[config.mk]
export PLATFORM = ihp-sg13g2
export DESIGN_NAME = cache_mem_arbiter_flat
export DESIGN_NICKNAME = d
export VERILOG_FILES = /design/src/rtl/cache_arb_pkg.sv /design/src/rtl/cache_mem_arbiter_if.sv /design/src/rtl/arb_id_fifo.sv /design/src/rtl/cache_mem_arbiter.sv /design/src/flat_wrapper.sv
export SDC_FILE = /design/constraint.sdc
export NUM_CORES = 1
export LEC_CHECK = 0
export BUFFER_PORTS_ARGS = -buffer_cell sg13g2_buf_2
export CORE_UTILIZATION = 30
export DETAILED_ROUTE_END_ITERATION = 8
export PLACE_DENSITY = 0.72
export REMOVE_ABC_BUFFERS = 1
export SKIP_LAST_GASP = 1
export SYNTH_ARGS = -nofsm -noshare
export SYNTH_HDL_FRONTEND = slang
export SYNTH_SLANG_ARGS = --single-unit
export TNS_END_PERCENT = 5
[constraint.sdc]
create_clock -name clk -period 2.2 [get_ports clk]
set_input_delay 0.22 -clock clk [delete_from_list [all_inputs] [get_ports clk]]
set_output_delay 0.22 -clock clk [all_outputs]
set_load 0.02 [all_outputs]
[src/rtl/cache_arb_pkg.sv]
// Shared types and constants for the two-port cache refill arbiter.
//   port_id_t         : identifies a requesting cache port
//   PORT_ICACHE/DCACHE: port 0 (icache refill) and port 1 (dcache refill)
//   MAX_OUTSTANDING_*  : legal range for the outstanding-transaction depth
package cache_arb_pkg;

  typedef logic port_id_t;

  localparam port_id_t PORT_ICACHE = 1'b0;
  localparam port_id_t PORT_DCACHE = 1'b1;

  localparam int unsigned MAX_OUTSTANDING_MIN = 1;
  localparam int unsigned MAX_OUTSTANDING_MAX = 8;

  function automatic port_id_t other_port(port_id_t p);
    return ~p;
  endfunction

endpackage

[src/rtl/cache_mem_arbiter_if.sv]
// Bundle of the two cache request ports, the shared memory port and the error flag.
//   slave  : arbiter view (cache requests and memory responses in; grants, responses,
//            memory request and err_o out)
//   master : environment view (caches and memory model), the mirror image
interface cache_mem_arbiter_if #(
  parameter int unsigned ADDR_WIDTH = 32,
  parameter int unsigned DATA_WIDTH = 32
);
  logic                    port0_req_i,    port1_req_i;
  logic                    port0_gnt_o,    port1_gnt_o;
  logic                    port0_rvalid_o, port1_rvalid_o;
  logic [ADDR_WIDTH-1:0]   port0_addr_i,   port1_addr_i;
  logic                    port0_we_i,     port1_we_i;
  logic [DATA_WIDTH/8-1:0] port0_be_i,     port1_be_i;
  logic [DATA_WIDTH-1:0]   port0_wdata_i,  port1_wdata_i;
  logic [DATA_WIDTH-1:0]   port0_rdata_o,  port1_rdata_o;
  logic                    port0_lock_i,   port1_lock_i;

  logic                    mem_req_o;
  logic                    mem_gnt_i;
  logic                    mem_rvalid_i;
  logic [ADDR_WIDTH-1:0]   mem_addr_o;
  logic                    mem_we_o;
  logic [DATA_WIDTH/8-1:0] mem_be_o;
  logic [DATA_WIDTH-1:0]   mem_wdata_o;
  logic [DATA_WIDTH-1:0]   mem_rdata_i;

  logic                    err_o;

  modport slave (
    input  port0_req_i, port0_addr_i, port0_we_i, port0_be_i, port0_wdata_i, port0_lock_i,
    input  port1_req_i, port1_addr_i, port1_we_i, port1_be_i, port1_wdata_i, port1_lock_i,
    output port0_gnt_o, port0_rvalid_o, port0_rdata_o,
    output port1_gnt_o, port1_rvalid_o, port1_rdata_o,
    output mem_req_o, mem_addr_o, mem_we_o, mem_be_o, mem_wdata_o,
    input  mem_gnt_i, mem_rvalid_i, mem_rdata_i,
    output err_o
  );

  modport master (
    output port0_req_i, port0_addr_i, port0_we_i, port0_be_i, port0_wdata_i, port0_lock_i,
    output port1_req_i, port1_addr_i, port1_we_i, port1_be_i, port1_wdata_i, port1_lock_i,
    input  port0_gnt_o, port0_rvalid_o, port0_rdata_o,
    input  port1_gnt_o, port1_rvalid_o, port1_rdata_o,
    input  mem_req_o, mem_addr_o, mem_we_o, mem_be_o, mem_wdata_o,
    output mem_gnt_i, mem_rvalid_i, mem_rdata_i,
    input  err_o
  );

endinterface

[src/rtl/arb_id_fifo.sv]
// In-order FIFO of port IDs for granted-but-unanswered memory transactions.
//   clk_i, rst_ni : clock, synchronous active-low reset
//   push_i/push_id_i : enqueue the granted port ID
//   pop_i            : dequeue the head (response returned)
//   head_o           : port ID owed the next response
//   full_o/empty_o   : occupancy flags
// Push and pop may coincide in any state, including full; the caller never pushes
// into a full FIFO without popping, nor pops an empty one.
module arb_id_fifo
  import cache_arb_pkg::*;
#(
  parameter int unsigned Depth = 2
) (
  input  logic     clk_i,
  input  logic     rst_ni,
  input  logic     push_i,
  input  port_id_t push_id_i,
  input  logic     pop_i,
  output port_id_t head_o,
  output logic     full_o,
  output logic     empty_o
);

  localparam int unsigned PtrW = (Depth > 1) ? $clog2(Depth) : 1;
  localparam int unsigned CntW = $clog2(Depth + 1);

  port_id_t        mem_q [Depth];
  logic [PtrW-1:0] wr_ptr_q, wr_ptr_d;
  logic [PtrW-1:0] rd_ptr_q, rd_ptr_d;
  logic [CntW-1:0] cnt_q, cnt_d;

  function automatic logic [PtrW-1:0] ptr_inc(logic [PtrW-1:0] p);
    return (p == PtrW'(Depth - 1)) ? '0 : p + 1'b1;
  endfunction

  always_comb begin
    wr_ptr_d = push_i ? ptr_inc(wr_ptr_q) : wr_ptr_q;
    rd_ptr_d = pop_i ? ptr_inc(rd_ptr_q) : rd_ptr_q;
    cnt_d    = cnt_q;
    case ({push_i, pop_i})
      2'b10:   cnt_d = cnt_q + 1'b1;
      2'b01:   cnt_d = cnt_q - 1'b1;
      default: cnt_d = cnt_q;
    endcase
  end

  always_ff @(posedge clk_i) begin
    if (!rst_ni) begin
      wr_ptr_q <= '0;
      rd_ptr_q <= '0;
      cnt_q    <= '0;
    end else begin
      wr_ptr_q <= wr_ptr_d;
      rd_ptr_q <= rd_ptr_d;
      cnt_q    <= cnt_d;
    end
  end

  // Storage needs no reset: entries are only read while counted valid.
  always_ff @(posedge clk_i) begin
    if (push_i) begin
      mem_q[wr_ptr_q] <= push_id_i;
    end
  end

  assign head_o  = mem_q[rd_ptr_q];
  assign full_o  = (cnt_q == CntW'(Depth));
  assign empty_o = (cnt_q == '0);

endmodule

[src/rtl/cache_mem_arbiter.sv]
// Two-port round-robin arbiter sharing one memory port between icache (port 0) and
// dcache (port 1) refills. Requests pass through combinationally; an ID FIFO of depth
// MAX_OUTSTANDING steers in-order responses back to the issuing port.
//   clk, rst_n : clock, synchronous active-low reset (all outputs 0 while low)
//   bus        : cache_mem_arbiter_if.slave (cache ports, memory port, err_o)
// Build option CACHE_ARB_LOCK_EN: portN_lock_i holds arbitration on port N for a burst.
// Without it lock inputs are ignored and arbitration is pure round-robin.
module cache_mem_arbiter
  import cache_arb_pkg::*;
#(
  parameter int unsigned ADDR_WIDTH      = 32,
  parameter int unsigned DATA_WIDTH      = 32,
  parameter int unsigned MAX_OUTSTANDING = 2
) (
  input logic                clk,
  input logic                rst_n,
  cache_mem_arbiter_if.slave bus
);

  localparam int unsigned FifoDepth = (MAX_OUTSTANDING > MAX_OUTSTANDING_MAX) ?
                                      MAX_OUTSTANDING_MAX : MAX_OUTSTANDING;

  logic [1:0]              req;
  port_id_t                sel, head;
  port_id_t                rr_q, rr_d;
  logic                    pend_v_q, pend_v_d;
  port_id_t                pend_port_q, pend_port_d;
  logic                    err_q, err_d;
  logic                    full, empty, pop, fwd, hs;
  logic                    lock_act;
  port_id_t                lock_sel;
  logic [ADDR_WIDTH-1:0]   sel_addr;
  logic                    sel_we;
  logic [DATA_WIDTH/8-1:0] sel_be;
  logic [DATA_WIDTH-1:0]   sel_wdata;

  assign req = {bus.port1_req_i, bus.port0_req_i};

`ifdef CACHE_ARB_LOCK_EN
  logic       lock_v_q, lock_v_d;
  port_id_t   lock_port_q, lock_port_d;
  logic [1:0] lock_in;

  assign lock_in  = {bus.port1_lock_i, bus.port0_lock_i};
  // Lock only binds while its owner keeps requesting; dropping req releases it.
  assign lock_act = lock_v_q & req[lock_port_q];
  assign lock_sel = lock_port_q;

  always_comb begin
    lock_v_d    = lock_v_q;
    lock_port_d = lock_port_q;
    if (lock_v_q && !req[lock_port_q]) begin
      lock_v_d = 1'b0;
    end
    if (hs) begin
      if (lock_in[sel]) begin
        lock_v_d    = 1'b1;
        lock_port_d = sel;
      end else if (lock_v_q && sel == lock_port_q) begin
        lock_v_d = 1'b0;
      end
    end
  end

  always_ff @(posedge clk) begin
    if (!rst_n) begin
      lock_v_q    <= 1'b0;
      lock_port_q <= PORT_ICACHE;
    end else begin
      lock_v_q    <= lock_v_d;
      lock_port_q <= lock_port_d;
    end
  end
`else
  logic unused_lock;
  assign unused_lock = bus.port0_lock_i ^ bus.port1_lock_i;
  assign lock_act    = 1'b0;
  assign lock_sel    = PORT_ICACHE;
`endif

  // Priority: active lock, then a request already shown to memory but not granted
  // (must not be swapped out), then lone requester, then round-robin.
  always_comb begin
    sel = PORT_ICACHE;
    if (lock_act) begin
      sel = lock_sel;
    end else if (pend_v_q && req[pend_port_q]) begin
      sel = pend_port_q;
    end else if (&req) begin
      sel = rr_q;
    end else if (req[PORT_DCACHE]) begin
      sel = PORT_DCACHE;
    end
  end

  always_comb begin
    sel_addr  = bus.port0_addr_i;
    sel_we    = bus.port0_we_i;
    sel_be    = bus.port0_be_i;
    sel_wdata = bus.port0_wdata_i;
    if (sel == PORT_DCACHE) begin
      sel_addr  = bus.port1_addr_i;
      sel_we    = bus.port1_we_i;
      sel_be    = bus.port1_be_i;
      sel_wdata = bus.port1_wdata_i;
    end
  end

  // A response popping this cycle frees a slot, so a full FIFO still forwards.
  assign pop = rst_n & bus.mem_rvalid_i & ~empty;
  assign fwd = rst_n & (|req) & (~full | pop);
  assign hs  = fwd & bus.mem_gnt_i;

  always_comb begin
    rr_d        = (hs && !lock_act) ? other_port(sel) : rr_q;
    pend_v_d    = pend_v_q;
    pend_port_d = pend_port_q;
    if (fwd) begin
      pend_v_d    = ~bus.mem_gnt_i;
      pend_port_d = sel;
    end else if (pend_v_q && !req[pend_port_q]) begin
      pend_v_d = 1'b0;
    end
    err_d = err_q | (bus.mem_rvalid_i & empty);
  end

  always_ff @(posedge clk) begin
    if (!rst_n) begin
      rr_q        <= PORT_ICACHE;
      pend_v_q    <= 1'b0;
      pend_port_q <= PORT_ICACHE;
      err_q       <= 1'b0;
    end else begin
      rr_q        <= rr_d;
      pend_v_q    <= pend_v_d;
      pend_port_q <= pend_port_d;
      err_q       <= err_d;
    end
  end

  arb_id_fifo #(
    .Depth (FifoDepth)
  ) u_id_fifo (
    .clk_i     (clk),
    .rst_ni    (rst_n),
    .push_i    (hs),
    .push_id_i (sel),
    .pop_i     (pop),
    .head_o    (head),
    .full_o    (full),
    .empty_o   (empty)
  );

  assign bus.mem_req_o      = fwd;
  assign bus.mem_addr_o     = rst_n ? sel_addr : '0;
  assign bus.mem_we_o       = rst_n & sel_we;
  assign bus.mem_be_o       = rst_n ? sel_be : '0;
  assign bus.mem_wdata_o    = rst_n ? sel_wdata : '0;

  assign bus.port0_gnt_o    = hs & (sel == PORT_ICACHE);
  assign bus.port1_gnt_o    = hs & (sel == PORT_DCACHE);
  assign bus.port0_rvalid_o = pop & (head == PORT_ICACHE);
  assign bus.port1_rvalid_o = pop & (head == PORT_DCACHE);
  assign bus.port0_rdata_o  = (pop && head == PORT_ICACHE) ? bus.mem_rdata_i : '0;
  assign bus.port1_rdata_o  = (pop && head == PORT_DCACHE) ? bus.mem_rdata_i : '0;
  assign bus.err_o          = rst_n & err_q;

endmodule

[src/flat_wrapper.sv]
// flat-port wrapper written by rule: the top's interface ports become plain ports
module cache_mem_arbiter_flat import cache_arb_pkg::*;
#(
  parameter int unsigned ADDR_WIDTH      = 32,
  parameter int unsigned DATA_WIDTH      = 32,
  parameter int unsigned MAX_OUTSTANDING = 2
)
  (clk, rst_n, bus_port0_req_i, bus_port0_addr_i, bus_port0_we_i, bus_port0_be_i, bus_port0_wdata_i, bus_port0_lock_i, bus_port1_req_i, bus_port1_addr_i, bus_port1_we_i, bus_port1_be_i, bus_port1_wdata_i, bus_port1_lock_i, bus_port0_gnt_o, bus_port0_rvalid_o, bus_port0_rdata_o, bus_port1_gnt_o, bus_port1_rvalid_o, bus_port1_rdata_o, bus_mem_req_o, bus_mem_addr_o, bus_mem_we_o, bus_mem_be_o, bus_mem_wdata_o, bus_mem_gnt_i, bus_mem_rvalid_i, bus_mem_rdata_i, bus_err_o);
  cache_mem_arbiter_if #(.ADDR_WIDTH(ADDR_WIDTH), .DATA_WIDTH(DATA_WIDTH)) bus_i ();
  input logic clk;
  input logic rst_n;
  input wire logic [$bits(bus_i.port0_req_i)-1:0] bus_port0_req_i;
  input wire logic [$bits(bus_i.port0_addr_i)-1:0] bus_port0_addr_i;
  input wire logic [$bits(bus_i.port0_we_i)-1:0] bus_port0_we_i;
  input wire logic [$bits(bus_i.port0_be_i)-1:0] bus_port0_be_i;
  input wire logic [$bits(bus_i.port0_wdata_i)-1:0] bus_port0_wdata_i;
  input wire logic [$bits(bus_i.port0_lock_i)-1:0] bus_port0_lock_i;
  input wire logic [$bits(bus_i.port1_req_i)-1:0] bus_port1_req_i;
  input wire logic [$bits(bus_i.port1_addr_i)-1:0] bus_port1_addr_i;
  input wire logic [$bits(bus_i.port1_we_i)-1:0] bus_port1_we_i;
  input wire logic [$bits(bus_i.port1_be_i)-1:0] bus_port1_be_i;
  input wire logic [$bits(bus_i.port1_wdata_i)-1:0] bus_port1_wdata_i;
  input wire logic [$bits(bus_i.port1_lock_i)-1:0] bus_port1_lock_i;
  output wire logic [$bits(bus_i.port0_gnt_o)-1:0] bus_port0_gnt_o;
  output wire logic [$bits(bus_i.port0_rvalid_o)-1:0] bus_port0_rvalid_o;
  output wire logic [$bits(bus_i.port0_rdata_o)-1:0] bus_port0_rdata_o;
  output wire logic [$bits(bus_i.port1_gnt_o)-1:0] bus_port1_gnt_o;
  output wire logic [$bits(bus_i.port1_rvalid_o)-1:0] bus_port1_rvalid_o;
  output wire logic [$bits(bus_i.port1_rdata_o)-1:0] bus_port1_rdata_o;
  output wire logic [$bits(bus_i.mem_req_o)-1:0] bus_mem_req_o;
  output wire logic [$bits(bus_i.mem_addr_o)-1:0] bus_mem_addr_o;
  output wire logic [$bits(bus_i.mem_we_o)-1:0] bus_mem_we_o;
  output wire logic [$bits(bus_i.mem_be_o)-1:0] bus_mem_be_o;
  output wire logic [$bits(bus_i.mem_wdata_o)-1:0] bus_mem_wdata_o;
  input wire logic [$bits(bus_i.mem_gnt_i)-1:0] bus_mem_gnt_i;
  input wire logic [$bits(bus_i.mem_rvalid_i)-1:0] bus_mem_rvalid_i;
  input wire logic [$bits(bus_i.mem_rdata_i)-1:0] bus_mem_rdata_i;
  output wire logic [$bits(bus_i.err_o)-1:0] bus_err_o;
  assign bus_i.port0_req_i = bus_port0_req_i;
  assign bus_i.port0_addr_i = bus_port0_addr_i;
  assign bus_i.port0_we_i = bus_port0_we_i;
  assign bus_i.port0_be_i = bus_port0_be_i;
  assign bus_i.port0_wdata_i = bus_port0_wdata_i;
  assign bus_i.port0_lock_i = bus_port0_lock_i;
  assign bus_i.port1_req_i = bus_port1_req_i;
  assign bus_i.port1_addr_i = bus_port1_addr_i;
  assign bus_i.port1_we_i = bus_port1_we_i;
  assign bus_i.port1_be_i = bus_port1_be_i;
  assign bus_i.port1_wdata_i = bus_port1_wdata_i;
  assign bus_i.port1_lock_i = bus_port1_lock_i;
  assign bus_port0_gnt_o = bus_i.port0_gnt_o;
  assign bus_port0_rvalid_o = bus_i.port0_rvalid_o;
  assign bus_port0_rdata_o = bus_i.port0_rdata_o;
  assign bus_port1_gnt_o = bus_i.port1_gnt_o;
  assign bus_port1_rvalid_o = bus_i.port1_rvalid_o;
  assign bus_port1_rdata_o = bus_i.port1_rdata_o;
  assign bus_mem_req_o = bus_i.mem_req_o;
  assign bus_mem_addr_o = bus_i.mem_addr_o;
  assign bus_mem_we_o = bus_i.mem_we_o;
  assign bus_mem_be_o = bus_i.mem_be_o;
  assign bus_mem_wdata_o = bus_i.mem_wdata_o;
  assign bus_i.mem_gnt_i = bus_mem_gnt_i;
  assign bus_i.mem_rvalid_i = bus_mem_rvalid_i;
  assign bus_i.mem_rdata_i = bus_mem_rdata_i;
  assign bus_err_o = bus_i.err_o;
  cache_mem_arbiter #(.ADDR_WIDTH(ADDR_WIDTH), .DATA_WIDTH(DATA_WIDTH), .MAX_OUTSTANDING(MAX_OUTSTANDING)) u_core (.clk(clk), .rst_n(rst_n), .bus(bus_i));
endmodule
[ihp-sg13g2_excerpts/config.mk]
# From ihp-sg13g2/config.mk (excerpt)
# A value set with ?= is a default, which the design's own settings replace.
export DONT_USE_CELLS += \
sg13g2_lgcp_1 \
sg13g2_sighold \
sg13g2_slgcp_1 \
sg13g2_dfrbp_2
export MIN_ROUTING_LAYER    ?= Metal2
export MAX_ROUTING_LAYER    ?= Metal5
[ihp-sg13g2_excerpts/tech.lef]
# From ihp-sg13g2/lef/sg13g2_tech.lef (excerpt)
LAYER Metal2
  TYPE ROUTING ;
  DIRECTION VERTICAL ;
  PITCH 0.48 ;
  WIDTH 0.20 ;
END Metal2
LAYER Metal3
  TYPE ROUTING ;
  DIRECTION HORIZONTAL ;
  PITCH 0.42 ;
  WIDTH 0.20 ;
END Metal3
LAYER Metal4
  TYPE ROUTING ;
  DIRECTION VERTICAL ;
  PITCH 0.48 ;
  WIDTH 0.20 ;
END Metal4
LAYER Metal5
  TYPE ROUTING ;
  DIRECTION HORIZONTAL ;
  PITCH 0.42 ;
  WIDTH 0.20 ;
END Metal5
# From ihp-sg13g2/lef/sg13g2_stdcell.lef (excerpt)
SITE CoreSite
  CLASS CORE ;
  SIZE 0.48 BY 3.78 ;
END CoreSite
[ihp-sg13g2_excerpts/setRC.tcl]
# From ihp-sg13g2/setRC.tcl (excerpt)
# Resistance in kohm and capacitance in pF, per um of wire. Final timing uses extracted values instead.
set_layer_rc -layer Metal2 -resistance 2.53519E-03 -capacitance 1.69121E-04
set_layer_rc -layer Metal3 -resistance 1.54329E-03 -capacitance 1.82832E-04
set_layer_rc -layer Metal4 -resistance 6.31424E-04 -capacitance 1.66454E-04
set_layer_rc -layer Metal5 -resistance 6.84051E-04 -capacitance 8.57431E-05
set_wire_rc -signal -resistance 2.07259E-03 -capacitance 1.73072E-04
set_wire_rc -clock -resistance 2.48603E-03 -capacitance 1.44812E-04
[ihp-sg13g2_excerpts/cells.lib]
/* An excerpt, not the whole library; the values are those that the flow read. It holds, for a
   selection of cell families, the type with the most total area after synthesis of run 1. It also
   covers part of the worst setup path after synthesis of run 1. Some of that path's arcs have their
   delay table, with only the index points near the path's slews and loads. Where several tables fit
   an arc's edges, the slowest sets its delay; tables that set no delay on this path are left out.
   The other tables are samples, cut to their first index points. Other cells, attributes and tables
   are omitted. */
/* ihp-sg13g2/lib/sg13g2_stdcell_typ_1p20V_25C.lib */
library (sg13g2_stdcell_typ_1p20V_25C) {
  delay_model : table_lookup;
  capacitive_load_unit (1,pf);
  leakage_power_unit : "1pW";
  time_unit : "1ns";
  voltage_unit : "1V";
  nom_temperature : 25;
  nom_voltage : 1.2;
  operating_conditions (sg13g2_stdcell_typ_1p20V_25C) {
    process : 1;
    temperature : 25;
    voltage : 1.2;
  }
  power_lut_template (POWER_7x7ds1) {
    variable_1 : input_transition_time;
    variable_2 : total_output_net_capacitance;
  }
  lu_table_template (TIMING_DELAY_7x7ds1) {
    variable_1 : input_net_transition;
    variable_2 : total_output_net_capacitance;
  }
  cell (sg13g2_a221oi_1) {
    area : 14.5152;
    pin (Y) {
      direction : "output";
      function : "!((A1*A2)+(B1*B2)+C1)";
      max_capacitance : 0.3;
      timing () {
        related_pin : "B1";
        timing_sense : negative_unate;
        timing_type : combinational;
        when : "(A1 * !A2 * B2 * !C1)";
        cell_rise (TIMING_DELAY_7x7ds1) {
          index_1 ("0.0186, 0.0966");
          index_2 ("0.001, 0.0234, 0.039");
          values ( \
            "0.0954356, 0.296232, 0.433787", \
            "0.122105, 0.32595, 0.464102" \
          );
        }
      }
    }
    pin (A1) {
      direction : "input";
      capacitance : 0.00296655;
    }
    pin (A2) {
      direction : "input";
      capacitance : 0.00300247;
    }
    pin (B1) {
      direction : "input";
      capacitance : 0.00292453;
    }
    pin (B2) {
      direction : "input";
      capacitance : 0.00302059;
    }
    pin (C1) {
      direction : "input";
      capacitance : 0.0028559;
    }
  }
  cell (sg13g2_buf_8) {
    area : 23.5872;
    cell_leakage_power : 692.69;
    pin (X) {
      direction : "output";
      function : "A";
      max_capacitance : 2.4;
    }
    pin (A) {
      direction : "input";
      capacitance : 0.00856578;
    }
  }
  cell (sg13g2_dfrbpq_1) {
    area : 48.9888;
    cell_leakage_power : 510.516;
    pin (Q) {
      direction : "output";
      function : "IQ";
      max_capacitance : 0.3;
      timing () {
        related_pin : "CLK";
        timing_sense : non_unate;
        timing_type : rising_edge;
        cell_fall (TIMING_DELAY_7x7ds1) {
          index_1 ("0.0186, 0.0966");
          index_2 ("0.001, 0.0234");
          values ( \
            "0.154285, 0.209118", \
            "0.191894, 0.246853" \
          );
        }
      }
    }
    pin (CLK) {
      direction : "input";
      capacitance : 0.00276968;
    }
    pin (D) {
      direction : "input";
      capacitance : 0.00141962;
    }
    pin (RESET_B) {
      direction : "input";
      capacitance : 0.00508666;
    }
    ff (IQ,IQN) {
      clear : "RESET_B'";
      clocked_on : "CLK";
      next_state : "D";
    }
  }
  cell (sg13g2_nand2_1) {
    area : 7.2576;
    cell_leakage_power : 81.2456;
    pin (Y) {
      direction : "output";
      function : "!(A*B)";
      max_capacitance : 0.3;
      timing () {
        related_pin : "B";
        timing_sense : negative_unate;
        timing_type : combinational;
        cell_fall (TIMING_DELAY_7x7ds1) {
          index_1 ("0.3294, 0.6408");
          index_2 ("0.001, 0.0234");
          values ( \
            "0.0923331, 0.247586", \
            "0.116725, 0.327295" \
          );
        }
      }
      internal_power () {
        related_pin : "B";
        rise_power (POWER_7x7ds1) {
          index_1 ("0.0186, 0.0966, 0.174");
          index_2 ("0.001, 0.0234");
          values ( \
            "0.00191815, 0.00206323", \
            "0.00176814, 0.00192937", \
            "0.00188254, 0.00186873" \
          );
        }
      }
    }
    pin (A) {
      direction : "input";
      capacitance : 0.00288593;
    }
    pin (B) {
      direction : "input";
      capacitance : 0.00297812;
    }
  }
  cell (sg13g2_nor2_1) {
    area : 7.2576;
    cell_leakage_power : 82.9235;
    pin (Y) {
      direction : "output";
      function : "!(A+B)";
      max_capacitance : 0.3;
      timing () {
        related_pin : "B";
        timing_sense : negative_unate;
        timing_type : combinational;
        cell_rise (TIMING_DELAY_7x7ds1) {
          index_1 ("0.0966, 0.174");
          index_2 ("0.001, 0.0234");
          values ( \
            "0.0583183, 0.203188", \
            "0.0706742, 0.236449" \
          );
        }
      }
    }
    pin (A) {
      direction : "input";
      capacitance : 0.00304068;
    }
    pin (B) {
      direction : "input";
      capacitance : 0.00291906;
    }
  }
  cell (sg13g2_nor2b_1) {
    area : 9.072;
    pin (Y) {
      direction : "output";
      function : "!(A+!B_N)";
      max_capacitance : 0.3;
      timing () {
        related_pin : "B_N";
        timing_sense : positive_unate;
        timing_type : combinational;
        cell_fall (TIMING_DELAY_7x7ds1) {
          index_1 ("0.0186, 0.0966");
          index_2 ("0.001, 0.0234");
          values ( \
            "0.0589287, 0.112919", \
            "0.0923238, 0.147495" \
          );
        }
      }
    }
    pin (A) {
      direction : "input";
      capacitance : 0.00292348;
    }
    pin (B_N) {
      direction : "input";
      capacitance : 0.00226593;
    }
  }
  cell (sg13g2_o21ai_1) {
    area : 9.072;
    cell_leakage_power : 126.64;
    pin (Y) {
      direction : "output";
      function : "!((A1+A2)*B1)";
      max_capacitance : 0.3;
      internal_power () {
        related_pin : "B1";
        rise_power (POWER_7x7ds1) {
          index_1 ("0.0186, 0.0966, 0.174");
          index_2 ("0.001, 0.0234");
          values ( \
            "0.00172614, 0.00224959", \
            "0.00156982, 0.00200902", \
            "0.00172095, 0.00186158" \
          );
        }
      }
    }
    pin (A1) {
      direction : "input";
      capacitance : 0.00337155;
    }
    pin (A2) {
      direction : "input";
      capacitance : 0.0033406;
    }
    pin (B1) {
      direction : "input";
      capacitance : 0.00320963;
    }
  }
}
# == Word-level counts from Yosys, hierarchy flattened ==
# Memory sizes are Yosys's and may differ from the RTL's. A register that Yosys moved wholly into a read port is not among the register bits.
# Cells that the tools add are included.
# totals
in_bits,178
mem_bits_rw,2
n_memories,1
ff_bits,8
# memory_table
memory,depth,word_bits,rd,rd_ports_with_merged_regs,write_ports,line,text
u_core.u_id_fifo.mem_q,2,1,1,1,1,arb_id_fifo.sv:27,port_id_t mem_q [Depth];
# op_classes
addsub,4
bitwise,19
eq_ne,3
mux,23
n_lt_le_gt_ge,1
reduce_logical,10
# ops
cell,n
32-bit 2-to-1 mux,6
1-bit 2-to-1 mux,14
1-bit AND,12
4-bit 2-to-1 mux,2
1-bit inverter,5
2-bit equality test (second input constant),2
1-bit logical AND,4
2-bit case mux with 2 select lines,1
2-bit nonzero test,2
1-bit adder (second input constant),2
2-bit by 1-bit adder with 2-bit output (second input constant),1
2-bit by 1-bit equality test with 1-bit output (second input constant),1
2-bit zero test,1
1-bit by 2-bit < comparator with 1-bit output (second input constant),1
1-bit bitwise OR,2
2-bit AND reduction,1
2-bit OR reduction,1
2-bit by 1-bit subtractor with 2-bit output (second input constant),1
1-bit zero test,1

# == Depth between registers and ports, before layout ==
# Gate-level depths: netlist of run 1.
# logic_depth
depth_word,8
depth_mapped,7
ltp_nobuf,4

# == Cells and area by module ==
# Synthesis of run 1 repeated with hierarchy kept, for this count alone.
# unflattened
cells_unflattened,378
area_unflattened_um2,4093.2
# by_module_without_submodules
mod,cells_each,seq_area_each_um2,area_per_inst_um2,n_inst
cache_mem_arbiter,348,196.0,3492.7,1
arb_id_fifo,30,342.9,600.5,1

# == Worst setup path after synthesis of run 1 ==
# No wires, ideal clock.
# synth_path
kind,register to output
start,register u_core.u_id_fifo.cnt_q[1]
end,output port bus_port0_gnt_o
t_arrival_ns,1.009
path_slack_ns,0.971
stages_incl_launch_ff,5
t_required_ns,1.980
path_buffers,0
cell_sequence,dfrbpq_1 nor2b_1 a221oi_1 nand2_1 nor2_1
# synth_between
elab_chain_len,7
# synth_rtl
item,line,text
from (decl),arb_id_fifo.sv:30,"logic [CntW-1:0] cnt_q, cnt_d;"
from (signal assigned),arb_id_fifo.sv:55,cnt_q <= cnt_d;
2-bit zero test,arb_id_fifo.sv:68,assign empty_o = (cnt_q == '0);
1-bit inverter,cache_mem_arbiter.sv:110,assign pop = rst_n & bus.mem_rvalid_i & ~empty;
1-bit AND,cache_mem_arbiter.sv:110,
1-bit bitwise OR *,cache_mem_arbiter.sv:111,assign fwd = rst_n & (|req) & (~full | pop);
1-bit AND *,cache_mem_arbiter.sv:111,
named net bus_mem_req_o,flat_wrapper.sv:30,output wire logic [$bits(bus_i.mem_req_o)-1:0] bus_mem_req_o;
1-bit AND *,cache_mem_arbiter.sv:112,assign hs = fwd & bus.mem_gnt_i;
1-bit AND *,cache_mem_arbiter.sv:160,assign bus.port0_gnt_o = hs & (sel == PORT_ICACHE);
to (decl),flat_wrapper.sv:24,output wire logic [$bits(bus_i.port0_gnt_o)-1:0] bus_port0_gnt_o;
# Mark *: on every way through the listed nets, which the timed path passes. The rest lies on a longest branch.

# == Worst setup path after layout of run 1 ==
# layout_path
start,register u_core.pend_v_q
end,output port bus_mem_addr_o[5]
# layout_between
elab_chain_len,4
# layout_rtl
item,line,text
from (decl),cache_mem_arbiter.sv:26,"logic pend_v_q, pend_v_d;"
from (signal assigned),cache_mem_arbiter.sv:135,pend_v_q <= pend_v_d;
1-bit logical AND,cache_mem_arbiter.sv:87,end else if (pend_v_q && req[pend_port_q]) begin
1-bit 2-to-1 mux,cache_mem_arbiter.sv:87,
32-bit 2-to-1 mux,cache_mem_arbiter.sv:101,if (sel == PORT_DCACHE) begin
32-bit 2-to-1 mux,cache_mem_arbiter.sv:155,assign bus.mem_addr_o = rst_n ? sel_addr : '0;
to (decl),flat_wrapper.sv:31,output wire logic [$bits(bus_i.mem_addr_o)-1:0] bus_mem_addr_o;
# Every way passes these cells.

# == Use of the excerpt's cells after synthesis of run 1 ==
# synth_cell_usage
cell,n,total_area_um2
nand2_1,107,776.6
o21ai_1,75,680.4
dfrbpq_1,11,538.9
nor2_1,72,522.5
buf_8,9,212.3
a221oi_1,2,29.0
nor2b_1,2,18.1
types not in the excerpt (19),135,1271.9
all cells,413,4049.7

# == Slew, load and delay along the worst setup path after synthesis of run 1 ==
# No wires, ideal clock.
# synth_launch
kind,register to output
launch_clk_at_ns,0.0000
# synth_path_arcs
cell,pins,edges,input_transition_ns,load_cap_pF,cell_delay_ns
dfrbpq_1,CLK -> Q,rise -> fall,0.0000,0.0218,0.1963
nor2b_1,B_N -> Y,fall -> fall,0.0742,0.0059,0.0946
a221oi_1,B1 -> Y,fall -> rise,0.0375,0.0336,0.3934
nand2_1,B -> Y,rise -> fall,0.4795,0.0057,0.1422
nor2_1,B -> Y,fall -> rise,0.0998,0.0200,0.1825
# synth_capture
t_arrival_ns,1.0089
t_required_ns,1.9800
path_slack_ns,0.9711

==> impl_results.md, run 1 <==
- Run status: finished clean
- Tap Cells: 0
- Worst-path cell with the longest stage delay: o21ai_1
- Syn avg cell area: 9.81 µm²
- Clock Pin Slew Worst Setup and Hold Paths: about 0.040 ns
- Antenna Nets Post-Route: 0
- GPL Wtd Cong: approximately 0.64
- Global Route Metal2 Usage: 31.2%
- RSZ-0062 raised after global routing: no
- Chip height: around 150 µm
- DRC violations left: 0
- Grt total ovfl: 0
- Clock latency on the worst-skew pair: roughly 0.17 ns
- VDD IR-drop max: 1.87 mV
- DR iter-0 viols: 295
- PnR worst setup slack: 0.361 ns
- Tmin final: 1.84 ns
- Hold_buf cts: 0
- Period utilization: roughly 84%
- Setup Buffers After CTS: 0
- Crit path max-delay family: buffers and inverters
- Yosys reg bits: 11
- Cts repair resizes: 0
- Lkg Pwr: between 400 and 500 nW
- Endpoints failing setup: 0
- Pwr Total: 0.917 mW
- Ant diodes: 0
- Worst setup SP type: flop
- Place WS: 0.535 ns
- CTS Sinks: 11
- Most common cell after layout, fill and taps aside: buf_2
- Fillers: 889
- Global-route wire length before repair: 28.3 mm
- Top Usage Layer GRT: Metal2
- Maximum Capacitance Violations: 0
- Global Route Metal3 Usage: 15.0%
- Hold Crit Class: input pin to flop
- Ys Warns: 1
- Port buffer count: 314
- Starting density of the core: 30.9%
- Crit path arrival time: 1.62 ns
- Via/cell ratio: approximately 5.4
- Max Buffers Root-to-Sink: 2
- Drt total wl: 20.4 mm
- Netlist area before placement: ~4000 µm²
- Area Growth Syn to Fin: 72.4%
- Drt first pass iters: 5
- Crit Path Max Fanout: 8
- TritonCTS buffer count: 3
- Nets: between 900 and 1000
- GRT Overall Usage: 11.2%
- Die W: 151 µm
- Sequential element share of the synthesized area: 13.3%
- Metal4 Usage GRT: 0.386%
- Final hold violations: 0
- Core area: 13100 µm²
- Commonest cells after routing, fill and taps aside: buf_2 (316), nand2_1 (107), o21ai_1 (75), nor2_1 (72), nand3_1 (69)
- Setup TNS: 0 ns
- Max-slew headroom: a little under nine tenths
- Synth unique cells: 26
- PD cells: 131 nW/µm²
- CTS root buffer: buf_4
- Max-fanout violation count: 0
- Synth Instances: 413
- Top Ports: 317
- Die area: about 23000 µm²
- H-tree lvl count: 1
- Worst Setup Path Type: flop to output port
- Vias in the first global route: 3840
- Initial antenna violation count: 0
- Critical Path RT: 1.98 ns
- HPWL reported at the end of detailed placement: 18.4 mm
- Slew Limit Fails: 0
- CP Capture Type: output port
- Fin Clk Skew: roughly 0.0011 ns
- Worst Max-Slew Pin Slew: about 0.37 ns
- Sequence of cells on the critical path: mux2_1 -> o21ai_1 -> buf_2 -> buf_1 -> buf_1 -> nand3_1 -> o21ai_1 -> buf_2
- Worst path max stage delay: 0.31 ns
- CP Buf/Inv Count: 4
- Via count: 4140
- WL/cell: 26.7 µm
- Largest net degree at the start of global routing: 9
- TritonCTS clock tree: built
- Cell row count: 30
- Share of cells above drive strength 1: 42.3%
- Peak Freq: 0.544 GHz
[tightest hold or removal path: stages]
cell and delay [ns]:
buf_2 0.08, a21oi_1 0.08, nor2_1 0.03
[synthesized netlist by cell type]
master,n,share of area (%)
and3_1,1,0.31
and2_1,3,0.67
o21ai_1,75,17
inv_1,6,0.81
nor4_1,1,0.27
nand2b_1,3,0.67
buf_4,1,0.36
nor2b_1,2,0.45
nand3_1,69,15
a21o_1,1,0.31
buf_16,1,1.1
dfrbpq_1,11,13
a21oi_1,7,1.6
nor2_2,1,0.27
nor2_1,72,13
mux2_1,5,2.2
buf_8,9,5.2
xnor2_1,1,0.36
inv_2,1,0.18
xor2_1,1,0.36
nand3b_1,1,0.31
buf_2,9,2.0
tiehi,1,0.18
buf_1,22,3.9
a221oi_1,2,0.72
nand2_1,107,19
[per-layer routing]
metal | vias up | wire [µm]
Metal3 | 160 | 7720
Metal5 | - | 17
Metal2 | 1914 | 11700
Metal4 | 6 | 957
Metal1 | 2060 | -
[metrics by stage]
step	utilization, %	hold slack [ns]	instances	cell area [µm²]
finish	53.2	0.277	762	6980
global route	53.2	0.289	762	6980
CTS	53.2	0.272	762	6980
detailed placement	52.9	0.279	758	6930
global placement	52.9	0.271	758	6930
floorplan	-	0.260	381	3610
[final cells by class]
cell class / count / area, µm² / area share (%)
multi-input cells: 352 / 2950 / 42.2
inverters: 7 / 39.9 / 0.572
tie cells: 11 / 79.8 / 1.14
repair buffers: 377 / 3330 / 47.6
clock buffers: 3 / 43.5 / 0.624
clock inverters: 1 / 5.44 / 0.0779
flip-flops and latches: 11 / 539 / 7.72
[final timing paths]
kind | start | endpoint | slack (ns) | depth (start not counted)
worst max-delay path | u_core.pend_v_q | bus_mem_addr_o[5] | 0.36 | 8
worst min-delay path | bus_mem_rvalid_i | u_core.err_q | 0.28 | 3
worst max register to register | u_core.pend_v_q | u_core.u_id_fifo.mem_q[1] | 0.92 | 5
worst min register to register | u_core.err_q | u_core.err_q | 0.29 | 2
[sequential cells by signal (all words and copies together) (netlist names), named ones only]
signal and cells:
u_core.u_id_fifo.rd_ptr_q 1, u_core.u_id_fifo.wr_ptr_q 1, u_core.u_id_fifo.cnt_q 2, u_core.u_id_fifo.mem_q 2, u_core.pend_port_q 1, u_core.pend_v_q 1
u_core.rr_q 1, u_core.err_q 1
[power by group]
group / internal (mW) / switching (mW)
combinational: 0.219 / 0.303
clock: 0.0514 / 0.0412
sequential: 0.294 / 0.00800
total: 0.564 / 0.352
[cells by family after synthesis]
| family | Yosys count | synth area share, % |
|---|---|---|
| AO/OA/AOI/OAI | 85 | 19.4 |
| flip-flops | 11 | 13.3 |
| other | 1 | 0.179 |
| buffers and inverters | 49 | 13.7 |
| multiplexers | 5 | 2.24 |
| XOR/XNOR | 2 | 0.717 |
| AND/OR/NAND/NOR | 260 | 50.5 |
No activity file was read; power rests on OpenSTA's default activity.
==> run 2, diff against run 1 <==
==> constraint.sdc (replaced) <==
create_clock -name clk -period 1.8 [get_ports clk]
set_input_delay 0.18 -clock clk [delete_from_list [all_inputs] [get_ports clk]]
set_output_delay 0.18 -clock clk [all_outputs]
set_load 0.02 [all_outputs]
==> run 2 against run 1 <==
First-iteration DRC count shrank 16%. Clock power grew 24%. Combinational power grew 24%. Clock skew grew 0.0012 ns. Via count is essentially flat. Wire length grew 0.93%. Worst setup slack lost 0.18 ns. Register-to-register slack lost 0.20 ns. Global-route usage grew 0.17 points. Largest cell class unchanged.
==> impl_results.md, run 2 (synthesis results as in run 1) <==
- RSZ-0062 raised after global routing: no
- Nets: 952 (+1.2%)
- Metal3 Routed Length: 7.49 mm (-2.9%)
- Global-route wire length before repair: 28.6 mm (+0.84%)
- DRC violations left: 0 (unchanged)
- Antenna Nets Post-Route: 0 (unchanged)
- Die area: 22900 µm² (unchanged)
- Slew Limit Fails: 0 (unchanged)
- Tmin final: 1.62 ns
- Place WS: 0.264 ns (-0.271 ns)
- Reg2Reg Setup Slack: 0.72 ns (-0.20 ns)
- Grt total ovfl: 0 (unchanged)
- GPL Wtd Cong: 0.645 (about the same)
- GRT Overall Usage: 11.3% (+0.17 points)
- Metal2 WL: 12.1 mm (+3.3%)
- Most common cell after layout, fill and taps aside: buf_2
- Clock network power share: 10.2% (about the same)
- Metal4 WL: 998 µm (+4.3%)
- Worst hold slack: 0.227 ns (-0.0498 ns)
- Hold Crit Class: input pin to flop
- Lkg Pwr: 417 nW (+0.65%)
- Switching share of total power: 38.5% (+0.11 points)
- Share of cells above drive strength 1: 42.0% (-0.21 points)
- Final hold violations: 0 (unchanged)
- Run status: finished clean
- Max-fanout violation count: 0 (unchanged)
- CTS Sinks: 11 (unchanged)
- Tap Cells: 0 (unchanged)
- Worst Max-Slew Pin Slew: 0.350 ns (-0.0236 ns)
- Combinational share of power: 57.1% (+0.2 points)
- Drt total wl: 20.6 mm (+0.93%)
- Initial antenna violation count: 0 (unchanged)
- CTS root buffer: buf_4
- Top Ports: 317 (unchanged)
- Pwr Total: 1.13 mW (+23%)
- DR iter-0 viols: 249 (-16%)
- Fin Clk Skew: 0.00230 ns (+0.00123 ns)
- Period utilization: roughly nine tenths
- VDD IR-drop max: 2.22 mV (+18%)
- TritonCTS buffer count: 3 (unchanged)
- Crit path arrival time: 1.44 ns (-0.18 ns)
- Placed insts: 768 (+1.3%)
- Critical Path RT: 1.62 ns (-0.36 ns)
- Drt first pass iters: 5 (unchanged)
- Setup TNS: 0 ns (unchanged)
- Sw Pwr: 0.436 mW (+24%)
- Internal: 0.694 mW (+23%)
- PD cells: 160 nW/µm² (+22%)
- Ant diodes: 0 (unchanged)
- Via/cell ratio: 5.36 (-1.3%)
- Hold_buf cts: 0 (unchanged)
- Endpoints failing setup: 0 (unchanged)
- Worst setup SP type: flop
- PnR worst setup slack: 0.176 ns (-0.184 ns)
- Clock latency on the worst-skew pair: 0.17 ns (about the same)
- Die W: 151 µm (unchanged)
- Worst Setup Path Type: flop to output port
- Fillers: 847 (-4.7%)
- Reg power frac: 32.7% (-0.2 points)
- Max-slew headroom: 86.0% (+0.94 points)
- Peak Freq: slightly above 0.6 GHz
- Chip height: 151 µm (unchanged)
- Vias in the first global route: 3819 (-0.55%)
- Max Buffers Root-to-Sink: 2 (unchanged)
- WL/cell: 26.6 µm (-0.51%)
- Largest net degree at the start of global routing: 9 (unchanged)
- Finished Layout Cells: 773 (+1.4%)
- Cell row count: 30 (unchanged)
- Core area: 13100 µm² (unchanged)
- TritonCTS clock tree: built
- Area Growth Syn to Fin: 74.3%
- Clock Pin Slew Worst Setup and Hold Paths: 0.04 ns (about the same)
- CP Capture Type: output port
- Top Registers: u_core.u_id_fifo.cnt_q: 2 flops, u_core.u_id_fifo.mem_q: 2 flops
- Crit Path Max Fanout: 7 (-1)
- H-tree lvl count: 1 (unchanged)
- Maximum Capacitance Violations: 0 (unchanged)
- Via count: 4144 (+0.097%)
- Starting density of the core: 30.9% (unchanged)
- Commonest cells after routing, fill and taps aside: buf_2 (319), nand2_1 (107), o21ai_1 (75), nor2_1 (72), nand3_1 (69)
- HPWL reported at the end of detailed placement: 18.7 mm (+1.5%)
- Port buffer count: 314 (unchanged)
-- run 2: final timing paths --
| check | startpoint | to | depth (start not counted) |
|---|---|---|---|
| worst max register to register | u_core.pend_v_q | u_core.u_id_fifo.mem_q[1] | 6 |
| worst max-delay path | u_core.pend_v_q | bus_mem_addr_o[6] | 8 |
| worst min-delay path | bus_mem_rvalid_i | u_core.err_q | 3 |
| worst min register to register | u_core.err_q | u_core.err_q | 2 |
-- run 2: final cells by class --
type                    instances  area [µm²]  area share [%]
inverters                       7        39.9           0.565
clock buffers                   3        43.5           0.617
tie cells                      11        79.8            1.13
flip-flops and latches         11         539            7.63
repair buffers                388        3400            48.2
clock inverters                 1        5.44          0.0771
multi-input cells             352        2950            41.8
-- run 2: worst max-delay path, stage by stage, from the launching register on --
cell and delay, ns:
dfrbpq_1 0.20, mux2_1 0.16, o21ai_1 0.16, buf_1 0.13, buf_1 0.15, buf_1 0.18
nand3_1 0.11, o21ai_1 0.06, buf_2 0.13
-- run 2: power groups by stage --
stage	Combinational [mW]	Clock (mW)	Sequential [mW]
detailed placement	0.640	0	0.373
finish	0.646	0.115	0.369
global route	0.702	0.128	0.371
floorplan	0.293	0	0.370
global placement	0.622	0	0.372
CTS	0.642	0.119	0.369
-- run 2: what timing repair did --
item,4_1_cts,5_1_grt
resized for setup,0,1
endpoints found under the setup margin,0,18
setup buffers,0,1
-- run 2: routing by layer --
layer,vias up,track usage (%),share of wire (%)
Metal1,2084,-,-
Metal3,148,14.9,36
Metal2,1912,32.6,59
Metal5,-,0,0
Metal4,0,0,4.9
-- run 2: per-stage QoR --
| step | area (µm²) | util [%] |
|---|---|---|
| 2_1_floorplan | 3610 | - |
| 3_3_place_gp | 7000 | 53.4 |
| 3_5_place_dp | 7000 | 53.4 |
| 4_1_cts | 7050 | 53.7 |
| 5_1_grt | 7060 | 53.8 |
| 6_report | 7060 | 53.8 |
==> run 3, diff against run 2 <==
--- a/config.mk
+++ b/config.mk
@@ -6,7 +6,9 @@
 export NUM_CORES = 1
 export LEC_CHECK = 0
 export BUFFER_PORTS_ARGS = -buffer_cell sg13g2_buf_2
+export CORE_ASPECT_RATIO = 1.25
 export CORE_UTILIZATION = 30
+export CTS_CLUSTER_DIAMETER = 60
 export DETAILED_ROUTE_END_ITERATION = 8
 export PLACE_DENSITY = 0.72
 export REMOVE_ABC_BUFFERS = 1
==> constraint.sdc (replaced) <==
create_clock -name clk -period 2 [get_ports clk]
set_input_delay 0.2 -clock clk [delete_from_list [all_inputs] [get_ports clk]]
set_output_delay 0.2 -clock clk [all_outputs]
set_load 0.02 [all_outputs]
==> run 3 against run 2 <==
Sequential cell count unchanged. Power decreased by 11%. Register-to-register slack improved by 0.21 ns. First-iteration DRC count increased by 27%. Critical path depth did not move. Sequential power fell by 10%. Global-route usage about the same. Via count decreased by 0.56%. Design area fell by 1.7%.
==> impl_results.md, run 3 (synthesis results as in run 1) <==
- Clock network power share: 10.4% (+0.2 points)
- Drt total wl: 20.3 mm (-1.5%)
- Setup Buffers After CTS: 0 (unchanged)
- Sw Pwr: 0.386 mW (-11%)
- GRT Overall Usage: 11.4% (+0.026 points)
- CP Capture Type: output port
- Chip height: 165 µm (+9.1%)
- Vias in the first global route: 3763 (-1.5%)
- Tmin final: 1.70 ns
- Worst setup SP type: flop
- Worst Max-Slew Pin Slew: 0.360 ns (+0.00933 ns)
- Nets: 937 (-1.6%)
- Placed insts: 754 (-1.8%)
- HPWL reported at the end of detailed placement: 18.5 mm (-1.3%)
- Worst Setup Path Type: flop to output port
- Fillers: 844 (-0.35%)
- Setup TNS: 0 ns (unchanged)
- Internal: 0.616 mW (-11%)
- Pwr Total: 1.00 mW (-11%)
- Starting density of the core: 31.5% (+0.59 points)
- Most common cell after layout, fill and taps aside: buf_2
- Global-route wire length before repair: 28.8 mm (+0.71%)
- Clock Pin Slew Worst Setup and Hold Paths: 0.04 ns (about the same)
- Hold_buf cts: 0 (unchanged)
- Antenna Nets Post-Route: 0 (unchanged)
- Finished Core Util: 53.9% (+0.080 points)
- Cts repair resizes: 0 (unchanged)
- TritonCTS buffer count: 3 (unchanged)
- Period utilization: a little over four fifths
- Core area: 12900 µm² (-1.9%)
- TritonCTS clock tree: built
- PnR worst setup slack: 0.304 ns (+0.128 ns)
- Run status: finished clean
- Place WS: 0.485 ns (+0.222 ns)
- Combinational share of power: 56.5% (-0.6 points)
- Final hold violations: 0 (unchanged)
- Grt total ovfl: 0 (unchanged)
- Maximum Capacitance Violations: 0 (unchanged)
- Switching share of total power: 38.5% (-0.042 points)
- Finished Layout Cells: 758 (-1.9%)
- Area of the multi-input gates: 2950 µm² (unchanged)
- Top Usage Layer GRT: Metal2
- Max-fanout violation count: 0 (unchanged)
- Commonest cells after routing, fill and taps aside: buf_2 (316), nand2_1 (107), o21ai_1 (75), nor2_1 (72), nand3_1 (69)
- Largest net degree at the start of global routing: 9 (unchanged)
- Share of cells above drive strength 1: 42.3% (+0.30 points)
- WL/cell: 26.7 µm (+0.49%)
- Metal4 Usage GRT: 0.0418% (+0.042 points)
- DR iter-0 viols: 316 (+27%)
- CTS Sinks: 11 (unchanged)
- CTS root buffer: buf_4
- Hold Crit Class: input pin to flop
- Slew Limit Fails: 0 (unchanged)
- Reg area: 539 µm² (unchanged)
- PD cells: 145 nW/µm² (-9.7%)
- Max-slew headroom: 85.7% (-0.37 points)
- Area Growth Syn to Fin: 71.3%
- Fin Clk Skew: 0.000286 ns (-0.00202 ns)
- Crit path arrival time: 1.50 ns (+0.06 ns)
- VDD IR-drop max: 3.13 mV (+41%)
- Max Buffers Root-to-Sink: 2 (unchanged)
- Reg power frac: 33.1% (+0.4 points)
- Drt first pass iters: 4 (-1)
- Ant diodes: 0 (unchanged)
- Global Route Metal3 Usage: 13.8% (-1.0 points)
- Initial antenna violation count: 0 (unchanged)
- DRC violations left: 0 (unchanged)
- Cell row count: 33 (+10%)
- Clock latency on the worst-skew pair: 0.17 ns (about the same)
- Lkg Pwr: 404 nW (-3.1%)
- Via/cell ratio: 5.44 (+1.4%)
- Global Route Metal2 Usage: 34.6% (+2.1 points)
- Die area: 22900 µm² (+0.22%)
- Tap Cells: 0 (unchanged)
- Critical Path RT: 1.80 ns (+0.18 ns)
- Endpoints failing setup: 0 (unchanged)
- Port buffer count: 314 (unchanged)
- Crit Path Max Fanout: 8 (+1)
- H-tree lvl count: 1 (unchanged)
- GPL Wtd Cong: 0.603 (-6.5%)
- Top Ports: 317 (unchanged)
- RSZ-0062 raised after global routing: no
- Top Registers: u_core.u_id_fifo.cnt_q: 2 flops, u_core.u_id_fifo.mem_q: 2 flops
- Die W: 139 µm (-8.1%)
- Peak Freq: between 0.5 and 0.6 GHz
- Via count: 4121 (-0.56%)
## run 3: cell types whose count changed in the layout (fill, tap and decap cells not counted)
cell,delta
buf_2,-3
buf_1,-11
buf_4,-1
## run 3: layer usage
metal   up-vias  wire, µm
Metal5        -         0
Metal4        0      1230
Metal3      175      6970
Metal2     1894     12100
Metal1     2052         -
## run 3: worst paths after layout
check	from	slack [ns]	endpoint	cells after the start
max	u_core.pend_v_q	0.30	bus_mem_addr_o[18]	8
min	bus_mem_rvalid_i	0.25	u_core.err_q	3
max reg2reg	u_core.u_id_fifo.cnt_q[1]	0.93	u_core.u_id_fifo.mem_q[0]	4
min reg2reg	u_core.err_q	0.29	u_core.err_q	2
## run 3: per-stage QoR
step	area (µm²)	hold WS [ns]
after floorplan	3610	0.260
after global placement	6890	0.271
after detailed placement	6890	0.280
after CTS	6940	0.246
after global routing	6940	0.269
final	6940	0.249
## run 3: worst max-delay path: stages (launching register included)
cell      delay [ns]
dfrbpq_1        0.20
mux2_1          0.17
o21ai_1         0.12
buf_1           0.18
buf_1           0.18
buf_1           0.18
nand3_1         0.11
o21ai_1         0.06
buf_2           0.13
## run 3: final cells by class
cell class / instances / area share, %
Tie cell: 11 / 1.15
Clock inverter: 1 / 0.0785
Inverter: 7 / 0.575
Timing Repair Buffer: 373 / 47.3
Multi-Input combinational cell: 352 / 42.5
Sequential cell: 11 / 7.77
Clock buffer: 3 / 0.628
## run 3: power by group through the flow
stage          Clock, mW  Sequential (mW)  Combinational, mW
2_1_floorplan          0            0.333              0.263
3_3_place_gp           0            0.335              0.550
3_5_place_dp           0            0.337              0.564
4_1_cts            0.106            0.333              0.566
5_1_grt            0.115            0.334              0.619
6_report           0.104            0.332              0.567
